`src/rtl/bch_pkg.sv`:
```
// Shared constants and types for the serial BCH(63,51,t=2) encoder.
package bch_pkg;

    localparam int BCH_N = 63;
    localparam int BCH_K = 51;
    localparam int BCH_P = 12;

    localparam logic [12:0] BCH_GEN_POLY   = 13'h1539;
    localparam logic [11:0] BCH_X12_MOD_G  = 12'h539;
    localparam logic [6:0]  BCH_FIELD_POLY = 7'h43;

    typedef enum logic [1:0] {
        ST_LOAD,
        ST_PARITY,
        ST_DATA
    } t_bch_enc_state;

    // Multiply a residue by x and reduce modulo g(x).
    function automatic logic [BCH_P-1:0] mul_x_mod_g(input logic [BCH_P-1:0] v);
        return {v[BCH_P-2:0], 1'b0} ^ (v[BCH_P-1] ? BCH_GEN_POLY[BCH_P-1:0] : '0);
    endfunction

endpackage

```
`src/rtl/bch_encoder_if.sv`:
```
// Stream handshake bundle for bch_encoder; BCH_ENC_ERR_INJECT_EN adds error-injection controls.
interface bch_encoder_if;

    logic       in_valid;
    logic       in_data;
    logic       in_ready;
    logic       out_valid;
    logic       out_data;
    logic       out_ready;
    logic       out_last;
`ifdef BCH_ENC_ERR_INJECT_EN
    logic       err_inj;
    logic [5:0] err_pos0;
    logic [5:0] err_pos1;
`endif

    modport master (
        output in_valid, in_data, out_ready,
        input  in_ready, out_valid, out_data, out_last
`ifdef BCH_ENC_ERR_INJECT_EN
        , output err_inj, err_pos0, err_pos1
`endif
    );

    modport slave (
        input  in_valid, in_data, out_ready,
        output in_ready, out_valid, out_data, out_last
`ifdef BCH_ENC_ERR_INJECT_EN
        , input err_inj, err_pos0, err_pos1
`endif
    );

endinterface

```
`src/rtl/bch_rem_accum.sv`:
```
// Parity accumulator: R collects x^(12+k) mod g for every set message bit; T walks those residues.
module bch_rem_accum
    import bch_pkg::*;
(
    input  logic             clk,
    input  logic             rst,
    input  logic             clear,
    input  logic             load,
    input  logic             step,
    input  logic             bit_in,
    output logic [BCH_P-1:0] rem,
    output logic             rem_lsb_next
);

    logic [BCH_P-1:0] tap;

    // Bit 0 of R including the bit being accepted now, so c_0 can be presented without a bubble.
    assign rem_lsb_next = rem[0] ^ (step & bit_in & tap[0]);

    always_ff @(posedge clk or posedge rst) begin
        if (rst) begin
            rem <= '0;
            tap <= BCH_X12_MOD_G;
        end else begin
            if (clear)
                rem <= '0;
            else if (step && bit_in)
                rem <= rem ^ tap;

            if (load)
                tap <= BCH_X12_MOD_G;
            else if (step)
                tap <= mul_x_mod_g(tap);
        end
    end

endmodule

```
`src/rtl/bch_encoder.sv`:
```
// Systematic serial BCH(63,51) encoder, x^0 first: 12 parity bits, then the 51 message bits.
// Optional macro BCH_ENC_ERR_INJECT_EN enables inversion of up to two output positions per frame.
module bch_encoder
    import bch_pkg::*;
(
    input  logic        clk,
    input  logic        rst,
    bch_encoder_if.slave bus
);

    t_bch_enc_state   state;
    logic [5:0]       k;
    logic [5:0]       j;
    logic [BCH_K-1:0] msg_buf;
    logic             in_ready_r;
    logic             out_valid_r;
    logic             out_data_r;
    logic             out_last_r;
    logic [BCH_P-1:0] rem;
    logic             rem_lsb_next;
    logic             take;
    logic             give;
    logic             frame_end;
    logic [3:0]       par_idx;
    logic [5:0]       data_idx;
    logic             flip_first;
    logic             flip_next;

    assign take      = in_ready_r && bus.in_valid;
    assign give      = out_valid_r && bus.out_ready;
    assign frame_end = give && (state == ST_DATA) && (j == 6'd62);
    assign par_idx   = j[3:0] + 4'd1;
    assign data_idx  = j - 6'd11;

    bch_rem_accum u_accum (
        .clk          (clk),
        .rst          (rst),
        .clear        (frame_end),
        .load         (frame_end),
        .step         (take),
        .bit_in       (bus.in_data),
        .rem          (rem),
        .rem_lsb_next (rem_lsb_next)
    );

`ifdef BCH_ENC_ERR_INJECT_EN
    logic       inj_q;
    logic [5:0] pos0_q;
    logic [5:0] pos1_q;

    function automatic logic flip(input logic en, input logic [5:0] p0,
                                  input logic [5:0] p1, input logic [5:0] idx);
        return en && ((idx == p0) || (idx == p1));
    endfunction

    // Controls are captured together with c_0 so that position 0 can be hit too.
    always_ff @(posedge clk or posedge rst) begin
        if (rst) begin
            inj_q  <= 1'b0;
            pos0_q <= 6'd63;
            pos1_q <= 6'd63;
        end else if (take && (k == 6'd50)) begin
            inj_q  <= bus.err_inj;
            pos0_q <= bus.err_pos0;
            pos1_q <= bus.err_pos1;
        end
    end

    assign flip_first = flip(bus.err_inj, bus.err_pos0, bus.err_pos1, 6'd0);
    assign flip_next  = flip(inj_q, pos0_q, pos1_q, j + 6'd1);
`else
    assign flip_first = 1'b0;
    assign flip_next  = 1'b0;
`endif

    always_ff @(posedge clk) begin
        if (take)
            msg_buf[k] <= bus.in_data;
    end

    always_ff @(posedge clk or posedge rst) begin
        if (rst) begin
            state       <= ST_LOAD;
            k           <= '0;
            j           <= '0;
            in_ready_r  <= 1'b1;
            out_valid_r <= 1'b0;
            out_data_r  <= 1'b0;
            out_last_r  <= 1'b0;
        end else begin
            case (state)
                ST_LOAD: begin
                    if (take) begin
                        if (k == 6'd50) begin
                            state       <= ST_PARITY;
                            in_ready_r  <= 1'b0;
                            out_valid_r <= 1'b1;
                            out_data_r  <= rem_lsb_next ^ flip_first;
                        end else begin
                            k <= k + 6'd1;
                        end
                    end
                end
                ST_PARITY: begin
                    if (give) begin
                        j <= j + 6'd1;
                        if (j == 6'd11) begin
                            state      <= ST_DATA;
                            out_data_r <= msg_buf[data_idx] ^ flip_next;
                        end else begin
                            out_data_r <= rem[par_idx] ^ flip_next;
                        end
                    end
                end
                ST_DATA: begin
                    if (give) begin
                        if (j == 6'd62) begin
                            state       <= ST_LOAD;
                            k           <= '0;
                            j           <= '0;
                            in_ready_r  <= 1'b1;
                            out_valid_r <= 1'b0;
                            out_data_r  <= 1'b0;
                            out_last_r  <= 1'b0;
                        end else begin
                            j          <= j + 6'd1;
                            out_data_r <= msg_buf[data_idx] ^ flip_next;
                            out_last_r <= (j == 6'd61);
                        end
                    end
                end
                default: state <= ST_LOAD;
            endcase
        end
    end

    assign bus.in_ready  = in_ready_r;
    assign bus.out_valid = out_valid_r;
    assign bus.out_data  = out_data_r;
    assign bus.out_last  = out_last_r;

endmodule

```
`src/flat_wrapper.sv`:
```
// flat-port wrapper written by rule: the top's interface ports become plain ports
module bch_encoder_flat import bch_pkg::*;
  (clk, rst, bus_in_valid, bus_in_data, bus_out_ready, bus_in_ready, bus_out_valid, bus_out_data, bus_out_last);
  bch_encoder_if bus_i ();
  input  logic clk;
  input  logic rst;
  input wire logic [$bits(bus_i.in_valid)-1:0] bus_in_valid;
  input wire logic [$bits(bus_i.in_data)-1:0] bus_in_data;
  input wire logic [$bits(bus_i.out_ready)-1:0] bus_out_ready;
  output wire logic [$bits(bus_i.in_ready)-1:0] bus_in_ready;
  output wire logic [$bits(bus_i.out_valid)-1:0] bus_out_valid;
  output wire logic [$bits(bus_i.out_data)-1:0] bus_out_data;
  output wire logic [$bits(bus_i.out_last)-1:0] bus_out_last;
  assign bus_i.in_valid = bus_in_valid;
  assign bus_i.in_data = bus_in_data;
  assign bus_i.out_ready = bus_out_ready;
  assign bus_in_ready = bus_i.in_ready;
  assign bus_out_valid = bus_i.out_valid;
  assign bus_out_data = bus_i.out_data;
  assign bus_out_last = bus_i.out_last;
  bch_encoder u_core (.clk(clk), .rst(rst), .bus(bus_i));
endmodule
```
`config.mk`:
```
export PLATFORM = ihp-sg13g2
export DESIGN_NAME = bch_encoder_flat
export DESIGN_NICKNAME = d
export VERILOG_FILES = /design/src/rtl/bch_pkg.sv /design/src/rtl/bch_encoder_if.sv /design/src/rtl/bch_rem_accum.sv /design/src/rtl/bch_encoder.sv /design/src/flat_wrapper.sv
export SDC_FILE = /design/constraint.sdc
export NUM_CORES = 1
export LEC_CHECK = 0
export BUFFER_PORTS_ARGS = -buffer_cell sg13g2_buf_2
export CAP_MARGIN = 15
export CORE_MARGIN = 22
export CORE_UTILIZATION = 45
export CTS_CLUSTER_SIZE = 4
export DETAILED_ROUTE_END_ITERATION = 12
export PLACE_DENSITY_LB_ADDON = 0.1
export SYNTH_ARGS = -nofsm -noshare
export SYNTH_HDL_FRONTEND = slang
export SYNTH_HIERARCHICAL = 1
export SYNTH_SLANG_ARGS = --single-unit
export TNS_END_PERCENT = 30
```
`constraint.sdc`:
```
create_clock -name clk -period 1.4 [get_ports clk]
set_input_delay 0.21 -clock clk [delete_from_list [all_inputs] [get_ports clk]]
set_output_delay 0.21 -clock clk [all_outputs]
set_load 0.1 [all_outputs]
```
# Word level (Yosys, flattened, before mapping)
# Cells that the tools add are included.
[word_totals]
reg_bits = 93
in_bits = 5
out_inout_bits = 4
elab_cells = 100
[classes]
add_sub_neg = 4
order_cmp = 4
n_eq_ne = 13
mux = 46
n_bitwise = 5
reduce_logical = 18
[ops]
columns = ["op", "count"]
rows = [
  ["$bwmux W51", 1],
  ["$mux W12", 4],
  ["$mux W6", 7],
  ["$pmux W6 S2", 2],
  ["$eq A6 B6 Y1 const B", 3],
  ["$mux W1", 18],
  ["$reduce_and A5 Y1", 3],
  ["$lt A6 B7 Y1 const B", 2],
  ["$add A6 B1 Y6 const B", 2],
  ["$mux W2", 6],
  ["$xor A12 B11 Y12", 1],
  ["$xor A12 B12 Y12", 1],
  ["$mux W11", 1],
  ["$ne A2 B1 Y1 const B", 4],
  ["$reduce_bool A2 Y1", 4],
  ["$bmux W1 S6", 1],
  ["$demux W1 S6", 1],
  ["$eq A6 B4 Y1 const B", 1],
  ["$ge A6 B1 Y1 const B", 1],
  ["$logic_and A1 B1 Y1", 6],
  ["$ne A2 B2 Y1 const B", 3],
  ["$pmux W2 S3", 1],
  ["$reduce_and A6 Y1", 1],
  ["$sub A6 B4 Y6 const B", 1],
  ["13 further kinds", 15],
]

# Longest topological paths before layout
# Gate-level depths: netlist of run 1.
[depth]
depth_word = 7
mapped_depth = 10
ltp_nobuf = 9

# Modules after synthesis
# Netlist of run 1, hierarchy kept.
[modules_own_cells]
columns = ["mod", "instances", "cells_each", "area_per_inst_um2"]
rows = [
  ["bch_encoder", 1, 412, 7280.8],
  ["bch_rem_accum", 1, 108, 2131.9],
]

# Worst setup path before layout of run 1
# Ideal clock, no wire load.
[synth_path]
path_type = "reg2reg"
start = "reg u_core.out_valid_r (netlist: u_core/bus.out_valid)"
end = "reg u_core.u_accum.tap[10]"
setup_time_ps = 123
t_arrival_ps = 1392
required_ps = 1277
setup_slack_ps = -115
path_stages_with_launch = 8
path_buffers = 1
period_less_slack_ps = 1515
path_cell_list = "dfrbpq_1 > nand2_1 > nand2b_2 > nor2_1 > buf_4 > inv_1 > nand2_1 > o21ai_1"
[synth_via]
elab_chain_len = 4
[synth_lines]
columns = ["item", "line_no", "text"]
rows = [
  ["start, declared", "bch_encoder.sv:16", "logic out_valid_r;"],
  ["start signal, assigned", "bch_encoder.sv:87", "out_valid_r <= 1'b0;"],
  ["start signal, assigned", "bch_encoder.sv:97", "out_valid_r <= 1'b1;"],
  ["start signal, assigned", "bch_encoder.sv:122", "out_valid_r <= 1'b0;"],
  ["$logic_and A1 B1 Y1 (*)", "bch_encoder.sv:30", "assign give = out_valid_r && bus.out_ready;"],
  ["$logic_and A1 B1 Y1 (*) (2 in a row)", "bch_encoder.sv:31", "assign frame_end = give && (state == ST_DATA) && (j == 6'd62);"],
  ["named net u_core.frame_end", "bch_encoder.sv:23", "logic frame_end;"],
  ["$mux W12 / $reduce_bool A2 Y1 (equally long branches)", "--", ""],
  ["end signal, assigned", "bch_rem_accum.sv:33", "tap <= mul_x_mod_g(tap);"],
  ["end, declared", "bch_rem_accum.sv:15", "logic [BCH_P-1:0] tap;"],
]
# Mark *: on every way through the listed nets, which the timed path passes. The rest lies on a longest branch.
# A chain may end at the register's enable or synchronous reset.

# Worst setup path after layout of run 1
[layout_path]
start = "reg u_core.j[1]"
end = "reg u_core.out_data_r (netlist: u_core/bus.out_data)"
[layout_via]
elab_chain_len = 6
[layout_lines]
columns = ["item", "line_no", "text"]
rows = [
  ["start, declared", "bch_encoder.sv:13", "logic [5:0] j;"],
  ["start signal, assigned", "bch_encoder.sv:106", "j <= j + 6'd1;"],
  ["start signal, assigned", "bch_encoder.sv:126", "j <= j + 6'd1;"],
  ["$sub A6 B4 Y6 / $add A4 B1 Y4 (equally long branches)", "bch_encoder.sv:33, bch_encoder.sv:32", ""],
  ["$bmux W1 S6 / $bmux W1 S4 (equally long branches)", "bch_encoder.sv:109, bch_encoder.sv:127, bch_encoder.sv:111", ""],
  ["$mux W1, on equally long branches", "bch_encoder.sv:109, bch_encoder.sv:127, bch_encoder.sv:111", ""],
  ["$mux W1, on equally long branches", "bch_encoder.sv:117, bch_encoder.sv:107", ""],
  ["$mux W1, on equally long branches", "bch_encoder.sv:116, bch_encoder.sv:105", ""],
  ["$pmux W1 S3 (*)", "bch_encoder.sv:91", "case (state)"],
  ["end signal, assigned", "bch_encoder.sv:109", "out_data_r <= msg_buf[data_idx] ^ flip_next;"],
  ["end signal, assigned", "bch_encoder.sv:111", "out_data_r <= rem[par_idx] ^ flip_next;"],
  ["end signal, assigned", "bch_encoder.sv:127", "out_data_r <= msg_buf[data_idx] ^ flip_next;"],
  ["end, declared", "bch_encoder.sv:17", "logic out_data_r;"],
]
# Mark *: on every way between the ends. The rest lies on a longest branch, timed or not. The select of a mux whose other input is x is not followed.

==> impl_metrics.env, run 1 <==
export IMPL_ys_ff_latch=93
export IMPL_synthDistinctLibCells=39
export IMPL_reg2reg_to="u_core/bus.out_data$_DFFE_PP0P_"
export IMPL_combinationalPowerShare_pct=1.0
export IMPL_cts_root_buffer="buf_8"
export IMPL_status="finished with violations"
export IMPL_sw_frac_of_total_pct=14.0
export IMPL_dieArea_sq_mm=0.0356
export IMPL_grt_usage_pct=6.42
export IMPL_critical_path_class="flop to flop"
export IMPL_hold_path_class="input port to asynchronous set/reset pin"
export IMPL_post_route_util_pct=51.2
export IMPL_avgSynthCellArea_sq_um=18.1
export IMPL_die_w_microns=189
export IMPL_slew_headroom_pct=84.7
export IMPL_finalSetupViolCount=0
export IMPL_yosysTopAreaCell="dfrbpq_1"
export IMPL_worst_setup_path_end_kind="flop"
export IMPL_clk_path_buf_depth=2
export IMPL_fin_crit_ns=1.33
export IMPL_io_pins=9
export IMPL_gp_congestion=0.501
export IMPL_cts_setup_buffers=0
export IMPL_wl_microns=16700
export IMPL_synth_top_area_share_pct=48.4
export IMPL_overflow=0
export IMPL_antenna_found_initial=0
export IMPL_crit_start="u_core/j[1]$_DFFE_PP0P_"
export IMPL_max_slew_worst_pin_slew_ns=0.384
export IMPL_drt_first_iter_violations=160
export IMPL_most_common_layout_cells="dfrbpq_1 (91), nor2_1 (81), mux2_1 (68), buf_1 (68), tiehi (51)"
export IMPL_reg2reg_depth=8
export IMPL_p_int_mw=5.31
export IMPL_start_util_pct=45.4
export IMPL_row_count=38
export IMPL_p_seq_share_pct=58.1
export IMPL_violations="max-fanout violations"
export IMPL_cts_tree="done"
export IMPL_drv_fanout=1
export IMPL_maxCapViolations=0
export IMPL_worstPathArrival_ns=1.50
export IMPL_timing_final_crit_share_pct=95.3
export IMPL_synth_seq_area_share_pct=48.4
export IMPL_skew_ns=0.00643
export IMPL_ant_nets=0
export IMPL_p_leak_nw=684
export IMPL_peakVddDrop_mv=6.02
export IMPL_cts_sinks=93
export IMPL_clock_fmax_mhz=750
export IMPL_via_per_inst=6.08
export IMPL_cts_made_buffers=17
export IMPL_drt_first_pass_iters=4
export IMPL_clkTransAtPathRegs_ns=0.03
export IMPL_p_per_area_mw_per_mm2=581
export IMPL_area_growth_pct=12.9
export IMPL_rsz0062_at_grt="yes"
export IMPL_synthTopCellsByArea="dfrbpq_1 (48%), mux2_1 (13%), nor2_1 (6.2%), xor2_1 (2.6%), o21ai_1 (2.5%)"
export IMPL_cts_resized=0
export IMPL_r2r_slack_ns=0.07
export IMPL_htree_levels=4
export IMPL_cp_endpoint="u_core/bus.out_data$_DFFE_PP0P_"
export IMPL_syn_area_sq_mm=0.00941
export IMPL_grt_max_degree=17
export IMPL_vias=3848
export IMPL_drive_gt1_share_pct=7.74
export IMPL_p_clk_share_pct=40.9
export IMPL_clkLatencyLatePin_ns=0.30
export IMPL_postLayoutCellArea_sq_mm=0.0106
export IMPL_fin_nets=637
export IMPL_placed_area_sq_mm=0.00985
export IMPL_ys_flop_type="dfrbpq_1"
export IMPL_antenna_cells=0
export IMPL_r2r_start="u_core/j[1]$_DFFE_PP0P_"
export IMPL_die_h_microns=189
export IMPL_fillerInstances=1187
export IMPL_synth_cells=520
export IMPL_holdBufCountCts=0
export IMPL_drt_wirelength_per_cell_microns=26.4
export IMPL_grt_pass1_vias=4024
export IMPL_required_ns=1.57
export IMPL_critPathLaunchType="flop"
export IMPL_core_sq_mm=0.0208
export IMPL_yosysWarnings=5
export IMPL_grt_first_pass_wirelength_microns=26300
export IMPL_hold_viol=0
export IMPL_power_switching_uw=862
export IMPL_cp_max_fo=6
export IMPL_post_route_drc_count=0
export IMPL_io_buffers=8
export IMPL_hpwl_microns=12900
export IMPL_num_tap_cells=0
export IMPL_drv_slew=0
export IMPL_final_common_cell="dfrbpq_1"
## worst min path at each step
stage                                       start                            endpoint  slack, ns  cells past startpoint
2_1_floorplan  u_core/u_accum/tap[10]$_DFFE_PP1P_  u_core/u_accum/tap[10]$_DFFE_PP1P_       0.27                      2
3_3_place_gp    u_core/u_accum/tap[8]$_DFFE_PP1P_   u_core/u_accum/tap[8]$_DFFE_PP1P_       0.29                      2
3_5_place_dp      u_core/bus.in_ready$_DFFE_PP1P_     u_core/bus.in_ready$_DFFE_PP1P_       0.29                      2
4_1_cts                                       rst         u_core/state[0]$_DFFE_PP0P_       0.24                      2
5_1_grt                                       rst     u_core/bus.out_last$_DFFE_PP0P_       0.24                      2
6_report                                      rst         u_core/state[1]$_DFFE_PP0P_       0.23                      2
## cell usage after synthesis, types with 2 or more instances
library cell,number
a21oi_1,16
or2_1,2
mux4_1,4
buf_4,4
xor2_1,17
nand4_1,3
nor3_1,8
a21oi_2,2
a21o_1,4
nor4_1,4
nand3_1,24
buf_16,4
nand2_1,29
and2_1,5
and3_1,3
nor2b_1,12
dfrbpq_1,93
buf_8,6
buf_1,26
inv_1,17
or4_1,3
a221oi_1,6
nand3b_1,10
xnor2_1,5
nand2b_1,14
buf_2,5
o21ai_1,26
mux2_1,68
nor2_1,81
a22oi_1,10
## kinds of logic after synthesis
kind of cell	after synthesis	synth area share, %
compound gates	64	6.97
xor+xnor	22	3.39
buf+inv	63	7.59
flops	93	48.4
mux	73	14.9
other cells	1	0.0771
simple gates	204	18.6
## sequential cells by signal, indices dropped and copies added (netlist names)
register	cells
u_core/bus.out_last	1
u_core/bus.out_data	1
u_core/state	2
u_core/u_accum/rem	12
u_core/bus.in_ready	1
u_core/j	6
u_core/bus.out_valid	1
u_core/msg_buf	51
u_core/u_accum/tap	12
u_core/k	6
## power by group through the flow
stage	Sequential [mW]	Combinational, mW	Clock (mW)
2_1_floorplan	3.62	0.0419	0
3_3_place_gp	3.62	0.0611	0
3_5_place_dp	3.62	0.0623	0
4_1_cts	3.58	0.0623	2.56
5_1_grt	3.58	0.0722	2.65
6_report	3.58	0.0633	2.53
## area by class of cell
cell class	instances	area (sq um)	area share [%]
timing repair buffer	88	695	6.54
inverter	18	102	0.956
clock inverter	3	16.3	0.154
multi-input combinational	363	4140	38.9
sequential	93	4560	42.9
clock buffer	17	749	7.05
tie	51	370	3.48
## worst max-delay path, stage by stage (launching register included)
cell,delay (ns)
dfrbpq_2,0.23
buf_2,0.13
buf_2,0.13
mux2_1,0.12
mux4_1,0.18
nor3_1,0.05
nor4_1,0.15
nand3_1,0.12
a22oi_1,0.10
## layer usage
layer	up-vias	GRT usage, %	wire, microns
Metal5	-	0	0
Metal4	0	0.201	825
Metal3	98	10.9	7840
Metal2	1737	15.0	8060
Metal1	2013	-	-
## metrics by stage
stage / TNS, ns / power [mW] / hold WS (ns) / worst slack (ns) / std cells
after global routing: -0.00236 / 6.31 / 0.240 / -0.00236 / 633
after detailed placement: 0 / 3.68 / 0.290 / 0.0253 / 613
after CTS: 0 / 6.21 / 0.241 / 0.000170 / 633
final: 0 / 6.17 / 0.234 / 0.0660 / 633
after global placement: 0 / 3.68 / 0.288 / 0.0760 / 613
after floorplan: 0 / 3.66 / 0.270 / 0.0609 / 570
Power figures use the tool's default switching activity.
==> run 2, diff against run 1 <==
CORE_UTILIZATION = 30   (was 45)
==> run 2 against run 1 <==
  * The flow still finishes with violations (max-fanout violations)
  * Non-clock buffer count is 3 lower
  * Clock skew is 0.0064 ns higher
  * Core utilization is 16 points lower
  * Sequential share of layout area is 0.36 points lower
  * Routed wire length is 11% higher
  * Clock-buffer cell count is 12 higher
  * Global-route usage is 1.1 points lower
  * Hold slack worse by 0.059 ns
  * Sequential power hardly changed
  * Register-to-register slack hardly changed
  * Critical path type unchanged
  * Critical endpoint unchanged
==> impl_metrics.env, run 2 (same netlist as run 1, synthesis figures left out) <==
export IMPL_required_ns=1.58
export IMPL_cts_root_buffer="buf_8"
export IMPL_cts_setup_buffers=0
export IMPL_wl_microns=18600
export IMPL_multi_input_area_sq_mm=0.00414
export IMPL_timing_final_crit_share_pct=94.8
export IMPL_critical_path_class="flop to flop"
export IMPL_min_to="u_core/u_accum/rem[3]$_DFFE_PP0P_"
export IMPL_holdPathStages=4
export IMPL_drv_fanout=1
export IMPL_r2r_start="u_core/j[3]$_DFFE_PP0P_"
export IMPL_max_slew_worst_pin_slew_ns=0.279
export IMPL_worst_setup_path_end_kind="flop"
export IMPL_fin_setup_tns_ns=0
export IMPL_fin_hold_ws_ns=0.175
export IMPL_hold_viol=0
export IMPL_critPathTopFamily="simple AND/OR/NAND/NOR gates"
export IMPL_most_common_layout_cells="dfrbpq_1 (91), nor2_1 (81), buf_1 (74)"
export IMPL_grt_pass1_vias=4114
export IMPL_clk_path_buf_depth=2
export IMPL_cts_made_buffers=17
export IMPL_post_route_drc_count=0
export IMPL_worstPathArrival_ns=1.51
export IMPL_path_buf_inv=2
export IMPL_area_growth_pct=13.9
export IMPL_violations="max-fanout violations"
export IMPL_drt_first_iter_violations=102
export IMPL_grt_max_degree=17
export IMPL_peakVddDrop_mv=13.8
export IMPL_core_sq_mm=0.0307
export IMPL_cpMaxStageDelayCell="dfrbpq_1"
export IMPL_critPathMaxStageDelay_ns=0.25
export IMPL_holdBufCountCts=0
export IMPL_slew_headroom_pct=88.9
export IMPL_r2r_slack_ns=0.07
export IMPL_drive_gt1_share_pct=7.94
export IMPL_dieArea_sq_mm=0.0489
export IMPL_cp_max_fo=8
export IMPL_final_setup_worst_slack_ns=0.0726
export IMPL_skew_ns=0.0128
export IMPL_cts_resized=0
export IMPL_maxCapViolations=0
export IMPL_status="finished with violations"
export IMPL_clkTransAtPathRegs_ns=0.03
export IMPL_die_h_microns=221
export IMPL_start_util_pct=30.6
export IMPL_hpwl_microns=14100
export IMPL_reg2reg_depth=7
export IMPL_drt_wirelength_per_cell_microns=29.0
export IMPL_totalPowerFinal_mw=6.32
export IMPL_drv_slew=0
export IMPL_largest_reg_flops=51
export IMPL_critPathLaunchType="flop"
export IMPL_cts_tree="done"
export IMPL_via_per_inst=5.92
export IMPL_fin_nets=634
export IMPL_overflow=0
export IMPL_fin_crit_ns=1.33
export IMPL_path_cells="buf_2, inv_1, nand4_1, nand3_1, or4_1, a221oi_1, a22oi_1"
export IMPL_final_common_cell="dfrbpq_1"
export IMPL_grt_first_pass_wirelength_microns=28300
export IMPL_drt_first_pass_iters=4
export IMPL_num_tap_cells=0
export IMPL_top_register="u_core/msg_buf"
export IMPL_row_count=46
export IMPL_finalSetupViolCount=0
export IMPL_io_buffers=8
export IMPL_grt_usage_pct=5.31
export IMPL_io_pins=9
export IMPL_hold_path_class="input port to flop"
export IMPL_gp_congestion=0.455
export IMPL_reg2reg_to="u_core/bus.out_data$_DFFE_PP0P_"
export IMPL_ant_nets=0
export IMPL_clock_fmax_mhz=753
export IMPL_htree_levels=4
export IMPL_min_from="bus_in_data"
export IMPL_die_w_microns=221
export IMPL_antenna_found_initial=0
export IMPL_p_per_area_mw_per_mm2=590
export IMPL_antenna_cells=0
export IMPL_vias=3802
export IMPL_seq_area_sq_mm=0.00456
export IMPL_p_leak_nw=1300
export IMPL_cts_sinks=93
export IMPL_reg_top3="u_core/msg_buf (51), u_core/u_accum/rem (12), u_core/u_accum/tap (12)"
export IMPL_clkLatencyLatePin_ns=0.31
export IMPL_rsz0062_at_grt="no"
export IMPL_fillerInstances=1973
export IMPL_post_place_ws_ns=0.0387
==> run 2: worst register-to-register path, delay by kind of cell, from the launching register on <==
kind            cells  stage delay, ns
compound gates      2            0.24
buf+inv             2            0.31
simple gates        3            0.41
flops               1            0.25
==> run 2: final cells by class <==
type                       count  share of cell area, %
clock buffer                  29                   7.80
clock inverter                 3                  0.152
inverter                      18                  0.948
multi-input combinational    363                   38.6
sequential                    93                   42.5
tie                           51                   3.45
timing repair buffer          85                   6.52
==> run 2: per-layer routing <==
metal | wire length [microns] | global-route usage, % | part of all wire (%) | up-vias
Metal5 | 0 | 0 | 0 | -
Metal4 | 125 | 0 | 0.67 | 0
Metal3 | 8900 | 9.11 | 48 | 35
Metal2 | 9590 | 12.5 | 52 | 1742
Metal1 | - | - | - | 2025
==> run 2: where the power goes <==
group / total [mW] / internal (mW) / switching [mW]
registers: 3.58 / 3.58 / 0
logic: 0.0655 / 0.0116 / 0.0538
clock network: 2.67 / 1.81 / 0.858
==> run 2: metrics by stage <==
step / std cells / instance area [sq um] / utilization (%)
after floorplan: 570 / 9780 / -
after global placement: 610 / 9860 / 32.1
after detailed placement: 610 / 9860 / 32.1
after CTS: 642 / 10700 / 34.9
after global routing: 642 / 10700 / 34.9
final: 642 / 10700 / 34.9
==> run 2: how the worst max path moves through the flow <==
stage,slack [ns],endpoint,cells after the start,from
after floorplan,0.06,u_core/u_accum/tap[10]$_DFFE_PP1P_,9,u_core/j[1]$_DFFE_PP0P_
final,0.07,u_core/bus.out_data$_DFFE_PP0P_,7,u_core/j[3]$_DFFE_PP0P_
after global placement,0.05,u_core/bus.out_data$_DFFE_PP0P_,7,u_core/j[1]$_DFFE_PP0P_
after global routing,0.003,u_core/bus.out_data$_DFFE_PP0P_,8,u_core/j[2]$_DFFE_PP0P_
after detailed placement,0.04,u_core/bus.out_data$_DFFE_PP0P_,7,u_core/j[1]$_DFFE_PP0P_
after CTS,0.03,u_core/bus.out_data$_DFFE_PP0P_,7,u_core/j[1]$_DFFE_PP0P_
